### src/rtl/matrix_frame_loader.sv
// matrix_frame_loader: reads a parsed frame out of the number RAM (rows, cols,
// then elements), validates dimensions against the value count and streams the
// elements row-major over a valid/ready interface.
module matrix_frame_loader #(
  parameter int unsigned DATA_WIDTH = 32,
  parameter int unsigned ADDR_WIDTH = 11,
  parameter int unsigned MAX_DIM    = 32
) (
  input  logic                  clk,
  input  logic                  rst,
  input  logic                  start,
  input  logic [10:0]           num_count,
  output logic [ADDR_WIDTH-1:0] rd_addr,
  input  logic [DATA_WIDTH-1:0] rd_data,
  output logic [7:0]            rows,
  output logic [7:0]            cols,
  output logic [DATA_WIDTH-1:0] elem_data,
  output logic [7:0]            elem_row,
  output logic [7:0]            elem_col,
  output logic                  elem_valid,
  output logic                  elem_last,
  input  logic                  elem_ready,
  output logic                  busy,
  output logic                  done,
  output logic                  error,
  output logic [1:0]            err_code
);

  typedef enum logic [3:0] {
    S_IDLE,
    S_RD_ROWS,
    S_RD_COLS,
    S_CHECK,
    S_FETCH,
    S_CAPTURE,
    S_PRESENT,
    S_DONE,
    S_ERROR
  } state_e;

  localparam logic [1:0] ERR_NONE     = 2'd0;
  localparam logic [1:0] ERR_SHORT    = 2'd1;
  localparam logic [1:0] ERR_BAD_DIM  = 2'd2;
  localparam logic [1:0] ERR_MISMATCH = 2'd3;

  state_e                state_q, state_d;
  logic [ADDR_WIDTH-1:0] rd_addr_q, rd_addr_d;
  logic [7:0]            rows_q, rows_d;
  logic [7:0]            cols_q, cols_d;
  logic                  rows_bad_q, rows_bad_d;
  logic [7:0]            row_q, row_d;
  logic [7:0]            col_q, col_d;
  logic [DATA_WIDTH-1:0] elem_data_q, elem_data_d;
  logic [7:0]            elem_row_q, elem_row_d;
  logic [7:0]            elem_col_q, elem_col_d;
  logic                  elem_valid_q, elem_valid_d;
  logic                  elem_last_q, elem_last_d;
  logic [1:0]            err_code_q, err_code_d;
  logic [15:0]           expected_count;

  // A dimension is legal only as a strictly positive value no larger than MAX_DIM.
  function automatic logic dim_bad(input logic [DATA_WIDTH-1:0] v);
    return v[DATA_WIDTH-1] || (v == '0) || (v > DATA_WIDTH'(MAX_DIM));
  endfunction

  // Rows only survives as 8 bits, so its full-width legality is judged when it
  // is read and carried into CHECK as a flag.
  assign expected_count = 16'd2 + (16'(rows_q) * 16'(rd_data[7:0]));

  // State and datapath registers with synchronous reset.
  always_ff @(posedge clk) begin
    if (rst) begin
      state_q      <= S_IDLE;
      rd_addr_q    <= '0;
      rows_q       <= '0;
      cols_q       <= '0;
      rows_bad_q   <= 1'b0;
      row_q        <= '0;
      col_q        <= '0;
      elem_data_q  <= '0;
      elem_row_q   <= '0;
      elem_col_q   <= '0;
      elem_valid_q <= 1'b0;
      elem_last_q  <= 1'b0;
      err_code_q   <= ERR_NONE;
    end else begin
      state_q      <= state_d;
      rd_addr_q    <= rd_addr_d;
      rows_q       <= rows_d;
      cols_q       <= cols_d;
      rows_bad_q   <= rows_bad_d;
      row_q        <= row_d;
      col_q        <= col_d;
      elem_data_q  <= elem_data_d;
      elem_row_q   <= elem_row_d;
      elem_col_q   <= elem_col_d;
      elem_valid_q <= elem_valid_d;
      elem_last_q  <= elem_last_d;
      err_code_q   <= err_code_d;
    end
  end

  // Next-state and datapath update logic.
  always_comb begin
    state_d      = state_q;
    rd_addr_d    = rd_addr_q;
    rows_d       = rows_q;
    cols_d       = cols_q;
    rows_bad_d   = rows_bad_q;
    row_d        = row_q;
    col_d        = col_q;
    elem_data_d  = elem_data_q;
    elem_row_d   = elem_row_q;
    elem_col_d   = elem_col_q;
    elem_valid_d = elem_valid_q;
    elem_last_d  = elem_last_q;
    err_code_d   = err_code_q;

    unique case (state_q)
      S_IDLE, S_DONE, S_ERROR: begin
        if (start) begin
          if (num_count < 11'd2) begin
            state_d    = S_ERROR;
            err_code_d = ERR_SHORT;
          end else begin
            state_d    = S_RD_ROWS;
            rd_addr_d  = '0;
            err_code_d = ERR_NONE;
          end
        end
      end
      S_RD_ROWS: begin
        rd_addr_d = ADDR_WIDTH'(1);
        state_d   = S_RD_COLS;
      end
      S_RD_COLS: begin
        rows_d     = rd_data[7:0];
        rows_bad_d = dim_bad(rd_data);
        state_d    = S_CHECK;
      end
      S_CHECK: begin
        cols_d = rd_data[7:0];
        if (rows_bad_q || dim_bad(rd_data)) begin
          state_d    = S_ERROR;
          err_code_d = ERR_BAD_DIM;
        end else if (16'(num_count) != expected_count) begin
          state_d    = S_ERROR;
          err_code_d = ERR_MISMATCH;
        end else begin
          rd_addr_d = ADDR_WIDTH'(2);
          row_d     = '0;
          col_d     = '0;
          state_d   = S_FETCH;
        end
      end
      S_FETCH: begin
        state_d = S_CAPTURE;
      end
      S_CAPTURE: begin
        elem_data_d  = rd_data;
        elem_row_d   = row_q;
        elem_col_d   = col_q;
        elem_valid_d = 1'b1;
        elem_last_d  = (row_q == rows_q - 8'd1) && (col_q == cols_q - 8'd1);
        state_d      = S_PRESENT;
      end
      S_PRESENT: begin
        if (elem_ready) begin
          elem_valid_d = 1'b0;
          if (elem_last_q) begin
            state_d = S_DONE;
          end else begin
            rd_addr_d = rd_addr_q + ADDR_WIDTH'(1);
            if (col_q == cols_q - 8'd1) begin
              col_d = '0;
              row_d = row_q + 8'd1;
            end else begin
              col_d = col_q + 8'd1;
            end
            state_d = S_FETCH;
          end
        end
      end
      default: begin
        state_d = S_IDLE;
      end
    endcase
  end

  assign rd_addr    = rd_addr_q;
  assign rows       = rows_q;
  assign cols       = cols_q;
  assign elem_data  = elem_data_q;
  assign elem_row   = elem_row_q;
  assign elem_col   = elem_col_q;
  assign elem_valid = elem_valid_q;
  assign elem_last  = elem_last_q;
  assign err_code   = err_code_q;
  assign done       = (state_q == S_DONE);
  assign error      = (state_q == S_ERROR);
  assign busy       = (state_q != S_IDLE) && (state_q != S_DONE) && (state_q != S_ERROR);

endmodule

### config.mk
export PLATFORM = asap7
export DESIGN_NAME = matrix_frame_loader
export DESIGN_NICKNAME = d
export VERILOG_FILES = /design/src/rtl/matrix_frame_loader.sv
export SDC_FILE = /design/constraint.sdc
export NUM_CORES = 1
export LEC_CHECK = 0
export BUFFER_PORTS_ARGS = -buffer_cell BUFx4_ASAP7_75t_R
export CAP_MARGIN = 0
export CORE_MARGIN = 1
export CORE_UTILIZATION = 63
export CORNER = BC
export CTS_CLUSTER_SIZE = 10
export DETAILED_ROUTE_END_ITERATION = 6
export PLACE_DENSITY = 0.95
export SLEW_MARGIN = 5
export SYNTH_ARGS = -nofsm -noshare
export SYNTH_HDL_FRONTEND = slang
export SYNTH_SLANG_ARGS = --single-unit
### constraint.sdc
# times in ps, capacitances in fF
create_clock -name clk -period 1120 [get_ports clk]
set_input_delay 112 -clock clk [delete_from_list [all_inputs] [get_ports clk]]
set_output_delay 112 -clock clk [all_outputs]
set_load 5 [all_outputs]
**Word-level counts from Yosys, hierarchy flattened**

Index checks and enable logic that the tools add are counted.
Widths: inputs -> output; s select.

- Multiply operators: 1
- Magnitude comparators: 2
- Reductions and logical operators: 20
- Add/sub/neg operators: 6
- Mux-type cells: 31
- Equal/unequal tests: 21

Operators by type and width:

| operator | count |
|---|---|
| $mux 11 | 6 |
| $mux 8 | 8 |
| $pmux 11 s4 | 1 |
| $gt 32x6->1 const B | 1 |
| $logic_not 32->1 | 1 |
| $pmux 8 s2 | 2 |
| $pmux 4 s7 | 1 |
| $mux 4 | 5 |
| $add 2x16->16 const A | 1 |
| $add 8x1->8 const B | 2 |
| $eq 4x3->1 const B | 4 |
| $eq 8x8->1 | 2 |
| $mul 8x8->16 | 1 |
| $ne 11x16->1 | 1 |
| $sub 8x1->8 const B | 2 |
| $ne 2x2->1 const B | 7 |
| $add 11x1->11 const B | 1 |
| $lt 11x2->1 const B | 1 |
| $eq 4x2->1 const B | 2 |
| $mux 2 | 4 |
| $reduce_bool 4->1 | 2 |
| $reduce_and 7->1 | 1 |
| $reduce_and 6->1 | 1 |
| $reduce_bool 2->1 | 3 |
| 15 further kinds | 21 |

- Output and inout port bits: 82
- Bits in registers: 100

**Longest topological paths before layout**

Gate-level depths: netlist (run 1).

- Word-level depth: 6
- Gate-level depth with buffers: 24
- Mapped depth without buffers: 20

**Worst setup path before layout (run 1)**

OpenSTA, ideal clock, no wires.

- Path kind: in2reg
- From: in rd_data[5]
- To: reg rd_addr_q[5] (netlist: rd_addr[5])
- Arrival time: 635.7 ps
- Stages on the path: 21
- Setup slack: 472.7 ps
- Path buffers: 3
- Library setup time: 11.6 ps
- Required time: 1108.4 ps
- Cell sequence: BUFx2 AND2x2 FAx1 INVx1 FAx1 INVx1 FAx1 INVx1 FAx1 XOR2x2 XOR2x2 OR3x1 AND5x1 AND4x1 AND5x1 AND5x2 OA211x2 BUFx6f BUFx6f AO21x1 AOI21x1

- Longest elaborated chain between the ends: 6
- Elaborated cells on any way between the ends: 11

RTL lines:

| item | RTL line | text |
|---|---|---|
| start: declaration | 14 | `input logic [DATA_WIDTH-1:0] rd_data,` |
| parallel branches: the longest is 5 deep, another holds $mul 8x8->16 | - |  |
| $reduce_and 7->1 (no line) * | - |  |
| end signal: assignment | 88 | `rd_addr_q <= rd_addr_d;` |
| end: declaration | 47 | `logic [ADDR_WIDTH-1:0] rd_addr_q, rd_addr_d;` |

Mark *: on every way between the ends.
A chain may end at the register's enable or synchronous reset.

**Final worst setup path (run 1)**

- From: reg rows_q[2] (netlist: rows[2])
- To: reg col_q[7]

- Longest elaborated chain between the ends: 5

RTL lines:

| item | RTL line | text |
|---|---|---|
| start: declaration | 48 | `logic [7:0] rows_q, rows_d;` |
| start signal: assignment | 89 | `rows_q <= rows_d;` |
| $mul 8x8->16 | 68 | `assign expected_count = 16'd2 + (16'(rows_q) * 16'(rd_data[7:0]));` |
| $add 2x16->16 | 68 |  |
| $ne 11x16->1 | 146 | `end else if (16'(num_count) != expected_count) begin` |
| $ne 2x2->1 (no line) | - |  |
| $reduce_and 5->1 (no line) | - |  |
| end signal: assignment | 93 | `col_q <= col_d;` |
| end: declaration | 52 | `logic [7:0] col_q, col_d;` |

Every way passes these cells.

==> results.json, run 1 <==
{
  "power_switching_uw": 204.1,
  "ys_seq_elements": 100,
  "rows": 49,
  "cts_buffer_depth": 2,
  "drt-initial-drc-count": 339,
  "yosys.area_share.simple_pct": 26.03,
  "dieHeight_um": 15.44,
  "vias": 8848,
  "clk_pin_slew_ps": 23,
  "finClkSkew_ps": 3.985,
  "slew_violations": 0,
  "rsz0062_at_grt": "no",
  "ios": 129,
  "avgViaCountPerCell": 7.721,
  "cts-root-buf": "BUFx4",
  "syn_to_final_growth_pct": 12.23,
  "max_stage_delay_ps": 91,
  "cts_hold_buf": 0,
  "synth_comb_area_leader": "simple AND/OR/NAND/NOR gates",
  "path_depth": 19,
  "synth_compound_area_share_pct": 21.19,
  "drive_above_1_share_pct": 41.22,
  "cts_setup_buffers": 0,
  "max-slew-margin-rel_pct": 25.96,
  "drv_cap": 0,
  "cp-end-kind": "flop",
  "detail-route-antenna-nets": 0,
  "drt_wl_total_um": 2367,
  "ir_drop_mv": 1.402,
  "hold_start": "rows_bad_q",
  "period_minus_slack_ps": 673.7,
  "arrival_ps": 716,
  "tns_ps": 0,
  "placed_cell_area_um2": 124.9,
  "synth-adder-area-share_pct": 6.658,
  "cp_slowest_cell": "FAx1",
  "synth_xor_area_share_pct": 9.731,
  "antenna_cells": 0,
  "synth_warnings": 1,
  "final_common_cell": "INVx1",
  "syn_nets": 1044,
  "startpoint_type": "flop",
  "worst_pin_slew_ps": 236.9,
  "status": "complete, no violations",
  "hpwl_um": 1819,
  "grt_pass1_vias": 7974,
  "clock_sinks": 100,
  "cts_resized": 0,
  "cts_tree": "built",
  "post-route-drc-count": 0,
  "synth_area_um2": 113.9,
  "setup_viol": 0,
  "grt_use_total_pct": 12.03,
  "wl_per_cell_um": 2.065,
  "r2r_end": "col_q[7]",
  "start_util_pct": 64.27,
  "finalCritPeriodShare_pct": 60.15,
  "syn-instance-count": 965,
  "gp_congestion": 0.5673,
  "whs_path_depth": 2,
  "async_reset_ff_share_pct": 0,
  "final_cell_mix": "INVx1, BUFx4, DFFHQNx1",
  "die-area_um2": 238.5,
  "finalInstanceArea_um2": 127.8,
  "fmax_ghz": 1.484,
  "swShare_pct": 37.71,
  "critPathTopFamily": "adder cells",
  "port_buffers": 128,
  "dr.pass1.iters": 4,
  "r2r_cells": 19,
  "internal-power_uw": 337.0,
  "cts_buffers": 9,
  "required_ps": 1162,
  "hold_viol": 0,
  "ff2ff_setup_slack_ps": 446,
  "synthFlopType": "DFFHQNx1",
  "worst_hold_path.endpoint": "rows_bad_q",
  "nets": 1122,
  "hold_path.class": "flop to flop",
  "core_area_um2": 177.2,
  "grt_pass1_wl_um": 3836,
  "path_cells": "INVx1 -> AND2x2 -> FAx1 -> INVx1 -> FAx1 -> INVx1 -> FAx1 -> INVx1 -> FAx1 -> XOR2x2 -> XOR2x2 -> OR3x1 -> AND5x1 -> AND4x1 -> AND5x1 -> AND5x2 -> OA21x2 -> AND3x4 -> AO32x1",
  "leakage_nw": 92.85,
  "dieWidth_um": 15.44,
  "synth_cell_types": 41,
  "cp_num_buf_inv": 4,
  "grt_max_degree": 53,
  "powerDensity_nw_per_um2": 4235,
  "clkPwrFrac_pct": 20.4,
  "fillers": 839,
  "critPathKind": "flop to flop",
  "synth.avg_cell_area_um2": 0.1180,
  "overflow": 0,
  "synth_seq_area_share_pct": 25.61,
  "clk_latency_ps": 51,
  "cts_max_level": 3,
  "crit_fanout": 18,
  "r2r-start": "rows[2]",
  "comb_power_share_pct": 51.2,
  "seqPwrFrac_pct": 28.4
}
-- cell families after synthesis --
logic type / after synthesis
AOI/OAI and AO/OA: 207
xor gates and xnor gates: 69
adders and majority gates: 40
buffers and inverters: 227
DFF: 100
and+or+nand+nor: 322
-- final cells by class --
class	instances	area [um^2]	share of cell area (%)
flip-flops and latches	100	29.16	22.82
well taps	98	2.858	2.236
clock inverters	3	0.5249	0.4107
clock buffers	13	2.347	1.837
repair buffers	131	13.33	10.43
inverters	163	7.144	5.590
multi-input cells	638	72.43	56.68
-- flip-flops by register name (all words and copies together) (netlist names) --
name        cells
cols            8
rows_bad_q      1
elem_data      32
elem_col        8
col_q           8
elem_row        8
rows            8
row_q           8
rd_addr        11
err_code        2
elem_last       1
state_q         4
elem_valid      1
-- worst min-delay path, cell delays in order, from the launching register on --
cell and delay, ps:
DFFHQNx1 41, NAND2x1 7, AND3x1 12
-- worst max-delay path by stage --
stage | start | to | slack (ps)
2_1_floorplan | rd_data[5] | rd_addr[5] | 473
3_3_place_gp | rd_data[2] | col_q[7] | 420
3_5_place_dp | rd_data[2] | col_q[7] | 413
4_1_cts | rows[2] | col_q[2] | 453
5_1_grt | rows[6] | col_q[7] | 425
6_report | rows[2] | col_q[7] | 446
-- through the flow --
step                std cells  util, %  setup WS (ps)  power, mW  hold WS [ps]
floorplan                 965        -          472.7     0.4093         43.68
global placement         1130    70.51          420.3     0.4315         44.47
detailed placement       1130    70.51          412.8     0.4349         46.31
CTS                      1146    72.13          453.1     0.5404         46.38
global route             1146    72.13          424.6     0.5559         48.01
finish                   1146    72.13          446.4     0.5412         46.20
-- power groups by stage --
stage                     sequential (mW)  combinational [mW]  clock, mW
after global routing                0.154               0.288      0.113
after detailed placement            0.159               0.276          0
after CTS                           0.154               0.277      0.110
final                               0.154               0.277      0.110
after floorplan                     0.153               0.256          0
after global placement              0.159               0.272          0
-- Yosys cell counts (26+ instances only) --
cell type,count,area [um^2]
INVx1,162,7.086
DFFHQNx1,100,29.16
OA211x2,81,9.448
OR3x1,75,6.561
AND2x2,70,6.124
BUFx2,58,4.228
XNOR2x2,47,7.538
NAND2x1,40,3.499
OR2x2,33,2.887
FAx1,32,6.532
AO21x1,29,2.537
OAI21x1,26,3.033
-- metal layers --
| layer | share of wire, % | wire length (um) | track usage (%) |
|---|---|---|---|
| M7 | 0 | 0 | 0 |
| M6 | 0 | 0 | 0 |
| M5 | 2.1 | 49 | 2.389 |
| M4 | 13 | 302 | 2.543 |
| M3 | 50 | 1184 | 24.60 |
| M2 | 35 | 830 | 28.70 |
(Power assumes the default switching activity.)
==> run 2, diff against run 1 <==
Settings changed: ABC_AREA set to 1, CORE_UTILIZATION 63 to 59, PLACE_DENSITY 0.95 to 0.94.
Clock period 1120 ps to 650 ps, I/O delays scaled along.
==> results.json, run 2 <==
{
  "status": "complete, no violations",
  "r2r_cells": 24,
  "worst_pin_slew_ps": 245.9,
  "cts-root-buf": "BUFx4",
  "vias": 8439,
  "arrival_ps": 627,
  "dieHeight_um": 16.14,
  "core_area_um2": 197.9,
  "synth_area_leaders": "DFFHQNx1, OA21x2, NOR2x1, XOR2x2, INVx1",
  "m3_length_um": 1240,
  "synth_common_cells": "INVx1, OA21x2, NOR2x1",
  "start_util_pct": 59.59,
  "largest_reg_flops": 32,
  "r2r-start": "rows[2]",
  "finClkSkew_ps": 4.578,
  "fmax_ghz": 1.702,
  "hold_viol": 0,
  "cts_hold_buf": 0,
  "drt-initial-drc-count": 151,
  "grt_use_total_pct": 10.88,
  "path_cells": "NOR2x1 -> XOR2x2 -> AO32x1 -> FAx1 -> INVx1 -> FAx1 -> INVx1 -> FAx1 -> XOR2x2 -> INVx1 -> OAI21x1 -> AOI21x1 -> INVx1 -> NAND2x1 -> AO21x1 -> XOR2x2 -> INVx1 -> NOR3x1 -> NAND3x1 -> OAI21x1 -> NAND2x2 -> BUFx6f -> OAI21x1 -> AOI21x1",
  "fillers": 980,
  "synth_warnings": 1,
  "overflow": 0,
  "cts_buffer_depth": 2,
  "cts_buffers": 9,
  "ff2ff_setup_slack_ps": 62,
  "r2r_end": "col_q[5]",
  "whs_path_depth": 2,
  "cpMostUsedCell": "INVx1",
  "yosysTopAreaCell": "DFFHQNx1",
  "synth.most_common_cell": "INVx1",
  "synthFlopType": "DFFHQNx1",
  "max-slew-margin-rel_pct": 23.17,
  "leakage_nw": 95.10,
  "ios": 129,
  "ir_drop_mv": 3.507,
  "max_stage_delay_ps": 82,
  "cts_max_level": 3,
  "cts_setup_buffers": 0,
  "antenna_cells": 0,
  "syn_nets": 1093,
  "syn_to_final_growth_pct": 12.98,
  "synth_top_area_share_pct": 24.73,
  "ys_seq_elements": 100,
  "port_buffers": 128,
  "detail-route-antenna-nets": 0,
  "drt_wl_total_um": 2309,
  "wl_per_cell_um": 1.891,
  "hold_path.class": "primary input to flop",
  "required_ps": 689,
  "cts_tree": "built",
  "startpoint": "rows[2]",
  "hpwl_um": 1808,
  "powerDensity_nw_per_um2": 11770,
  "grt_pass1_vias": 8223,
  "crit_fanout": 10,
  "period_minus_slack_ps": 587.6,
  "slew_violations": 0,
  "clk_latency_ps": 51,
  "drv_cap": 0,
  "avgViaCountPerCell": 6.912,
  "nets": 1191,
  "cp-end-kind": "flop",
  "finalCritPeriodShare_pct": 90.40,
  "m2_length_um": 791,
  "synth_cell_types": 39,
  "final_cell_mix": "INVx1, OA21x2, BUFx4",
  "synth_area_um2": 117.9,
  "die-area_um2": 260.4,
  "syn-instance-count": 1014,
  "startpoint_type": "flop",
  "setup_viol": 0,
  "hold_start": "rd_data[21]",
  "clock_sinks": 100,
  "worst_hold_path.endpoint": "elem_data[21]",
  "synth.avg_cell_area_um2": 0.1163,
  "critPathKind": "flop to flop",
  "gp_congestion": 0.5578,
  "cts_resized": 0,
  "async_reset_ff_share_pct": 0,
  "clk_pin_slew_ps": 26,
  "cp_slowest_cell": "DFFHQNx1",
  "grt_max_degree": 75,
  "route.m4.wl_um": 179,
  "grt_pass1_wl_um": 3797,
  "dr.pass1.iters": 4,
  "drive_above_1_share_pct": 38.59,
  "tns_ps": 0,
  "dieWidth_um": 16.14,
  "post-route-drc-count": 0,
  "rsz0062_at_grt": "no",
  "final_common_cell": "INVx1",
  "holdWs_ps": 31.92,
  "synth_seq_area_share_pct": 24.73,
  "rows": 52
}
run 2: logic make-up (layout without fill, tap and decap cells):
family          Yosys count  in the layout  synth area share [%]
fa+ha+maj                33             33                 5.651
compound gates          272            272                 24.43
simple gates            296            296                 24.38
buf+inv                 241            344                 10.99
flops                   100            100                 24.73
xor+xnor                 72             72                 9.806
run 2: metal layers:
| layer | vias to the layer above | share of wire [%] | GRT usage [%] |
|---|---|---|---|
| M5 | 0 | 4.2 | 3.162 |
| M2 | 4527 | 34 | 23.30 |
| M3 | 468 | 54 | 24.29 |
| M7 | - | 0 | 0 |
| M1 | 3320 | - | - |
| M6 | 0 | 0 | 0 |
| M4 | 124 | 7.8 | 1.605 |
run 2: where the power goes:
part	leakage (nW)	switching, mW	internal [mW]	total (mW)
clock network	2.07	0.0915	0.0831	0.175
logic	76.6	0.544	0.488	1.03
registers	16.4	0.0560	0.305	0.361
run 2: layout make-up:
type | instances | area (um^2) | share of cell area (%)
Clock buffer | 12 | 1.866 | 1.401
Tap cell | 104 | 3.033 | 2.276
Timing Repair Buffer | 133 | 13.62 | 10.22
Multi-Input combinational cell | 673 | 75.79 | 56.89
Sequential cell | 100 | 29.16 | 21.89
Inverter | 195 | 8.865 | 6.654
Clock inverter | 4 | 0.8894 | 0.6676
run 2: how the worst max path moves through the flow:
stage | to | slack (ps) | cells past startpoint
after floorplan | col_q[0] | 83 | 26
after global placement | rd_addr[5] | 42 | 25
after detailed placement | row_q[2] | 36 | 26
after CTS | col_q[5] | 64 | 24
after global routing | col_q[6] | 34 | 24
final | col_q[5] | 62 | 24
run 2: critical path, delay by kind of cell (launching register included):
family / cells / cell delay (ps)
compound gates: 7 / 118
flops: 1 / 82
buf+inv: 6 / 85
fa+ha+maj: 3 / 109
simple gates: 5 / 88
xor+xnor: 3 / 85
run 2: through the flow:
step	power, mW	util, %	cell area, um^2	std cells	worst slack (ps)
2_1_floorplan	1.285	-	117.9	1014	82.84
3_3_place_gp	1.391	65.93	130.5	1205	41.59
3_5_place_dp	1.402	65.93	130.5	1205	35.66
4_1_cts	1.569	67.32	133.2	1221	64.22
5_1_grt	1.618	67.32	133.2	1221	34.44
6_report	1.568	67.32	133.2	1221	62.42
==> run 3, diff against run 2 <==
Settings changed: CORE_UTILIZATION 59 to 47, CTS_CLUSTER_DIAMETER set to 20, PLACE_DENSITY 0.94 to 0.8.
==> results.json, run 3 (synthesis results as in run 2) <==
{
  "arrival_ps": 614,
  "dieWidth_um": 17.84,
  "final_cell_mix": "INVx1, OA21x2, BUFx4",
  "dr.pass1.iters": 3,
  "r2r_cells": 23,
  "ios": 129,
  "rows": 58,
  "required_ps": 699,
  "start_util_pct": 47.75,
  "hold_path.class": "primary input to flop",
  "clk_latency_ps": 52,
  "clock_sinks": 100,
  "crit_fanout": 11,
  "finClkSkew_ps": 4.883,
  "vias": 8424,
  "grt_use_m2_pct": 19.95,
  "clk_pin_slew_ps": 26,
  "hpwl_um": 1863,
  "nets": 1195,
  "drt-initial-drc-count": 166,
  "cpMostUsedCell": "NOR2x1",
  "gp_congestion": 0.5785,
  "grt_max_degree": 75,
  "grt_pass1_vias": 8097,
  "cts_hold_buf": 0,
  "syn_to_final_growth_pct": 13.11,
  "path_cells": "NOR2x1 -> XOR2x2 -> XOR2x2 -> FAx1 -> INVx1 -> FAx1 -> INVx1 -> FAx1 -> AND2x2 -> NOR2x1 -> XOR2x2 -> XOR2x2 -> NOR2x1 -> NAND2x1 -> NOR2x1 -> NAND3x1 -> NOR2x1 -> NAND3x1 -> NOR2x1 -> NAND3x1 -> AOI21x1 -> NAND3x1 -> AOI21x1",
  "drv_cap": 0,
  "core_area_um2": 246.9,
  "cts_tree": "built",
  "max_stage_delay_ps": 71,
  "finalNonFillerCells": 1237,
  "use_m3_pct": 20.11,
  "die-area_um2": 318.2,
  "finalCritPeriodShare_pct": 86.95,
  "worst_pin_slew_ps": 245.9,
  "fmax_ghz": 1.769,
  "gr-usage-m4_pct": 1.351,
  "slew_violations": 0,
  "overflow": 0,
  "grt_pass1_wl_um": 3877,
  "setup_viol": 0,
  "cts_buffers": 9,
  "drive_above_1_share_pct": 38.80,
  "cts-root-buf": "BUFx4",
  "dieHeight_um": 17.84,
  "largest_reg_flops": 32,
  "ir_drop_mv": 3.503,
  "ff2ff_setup_slack_ps": 85,
  "cts_resized": 0,
  "final_common_cell": "INVx1",
  "drt_wl_total_um": 2364,
  "finalCoreUtilization_pct": 54.01,
  "antenna_cells": 0,
  "cp_slowest_cell": "DFFHQNx1",
  "rsz0062_at_grt": "no",
  "leakage_nw": 95.12,
  "dp_cells": 1221,
  "port_buffers": 128,
  "startpoint_type": "flop",
  "cts_max_level": 3,
  "post-route-drc-count": 0,
  "whs_path_depth": 2,
  "tns_ps": 0,
  "wl_per_cell_um": 1.911,
  "cts_setup_buffers": 0,
  "powerDensity_nw_per_um2": 11630,
  "detail-route-antenna-nets": 0,
  "busiest_layer": "M3",
  "max-slew-margin-rel_pct": 23.16,
  "avgViaCountPerCell": 6.810,
  "period_minus_slack_ps": 565.2,
  "status": "complete, no violations",
  "hold_viol": 0,
  "cp-end-kind": "flop",
  "critPathKind": "flop to flop",
  "cts_buffer_depth": 2,
  "grt_use_total_pct": 9.195
}
## run 3: cell count changes in the layout (fill, tap and decap cells not counted), sizes merged
cell and change:
INV +2, CKINVDC -1, BUF +3
## run 3: layer usage
metal  vias up  wire (um)
M2        4556        853
M7           -          0
M3         414       1245
M5           0        103
M4         125        162
M1        3329          -
M6           0          0
## run 3: worst max-delay path: cells and delay by family, from the launching register on
| kind | cells | cell delay (ps) |
|---|---|---|
| buffers and inverters | 2 | 30 |
| adder cells (fa/ha/maj) | 3 | 108 |
| XOR/XNOR | 4 | 110 |
| AND/OR/NAND/NOR | 12 | 183 |
| flip-flops | 1 | 71 |
| AO/OA/AOI/OAI | 2 | 55 |
## run 3: area by class of cell
cell class              instances  area (um^2)
repair buffers                137        13.91
fillers                      1331        113.6
inverters                     195        8.865
clock inverters                 5       0.7873
clock buffers                  11        1.473
multi-input cells             673        75.79
well taps                     116        3.383
flip-flops and latches        100        29.16
## run 3: per-stage QoR
step / area [um^2] / hold WS, ps / setup slack, ps / total power, mW
after floorplan: 117.9 / 35.12 / 82.84 / 1.285
after global placement: 131.1 / 36.09 / 39.61 / 1.396
after detailed placement: 131.1 / 36.33 / 31.49 / 1.405
after CTS: 133.4 / 30.01 / 87.13 / 1.556
after global routing: 133.4 / 27.84 / 60.95 / 1.606
final: 133.4 / 31.16 / 84.81 / 1.551
## run 3: path summary, 6_finish.rpt
| path | endpoint | from |
|---|---|---|
| worst max-delay path | rd_addr[9] | rows[0] |
| worst min-delay path | elem_data[13] | rd_data[13] |
| worst max register to register | rd_addr[9] | rows[0] |
| worst min register to register | elem_col[1] | elem_col[1] |
## run 3: where the power goes
group | switching, mW | internal [mW]
combinational | 0.556 | 0.490
sequential | 0.0424 | 0.305
clock | 0.0927 | 0.0651
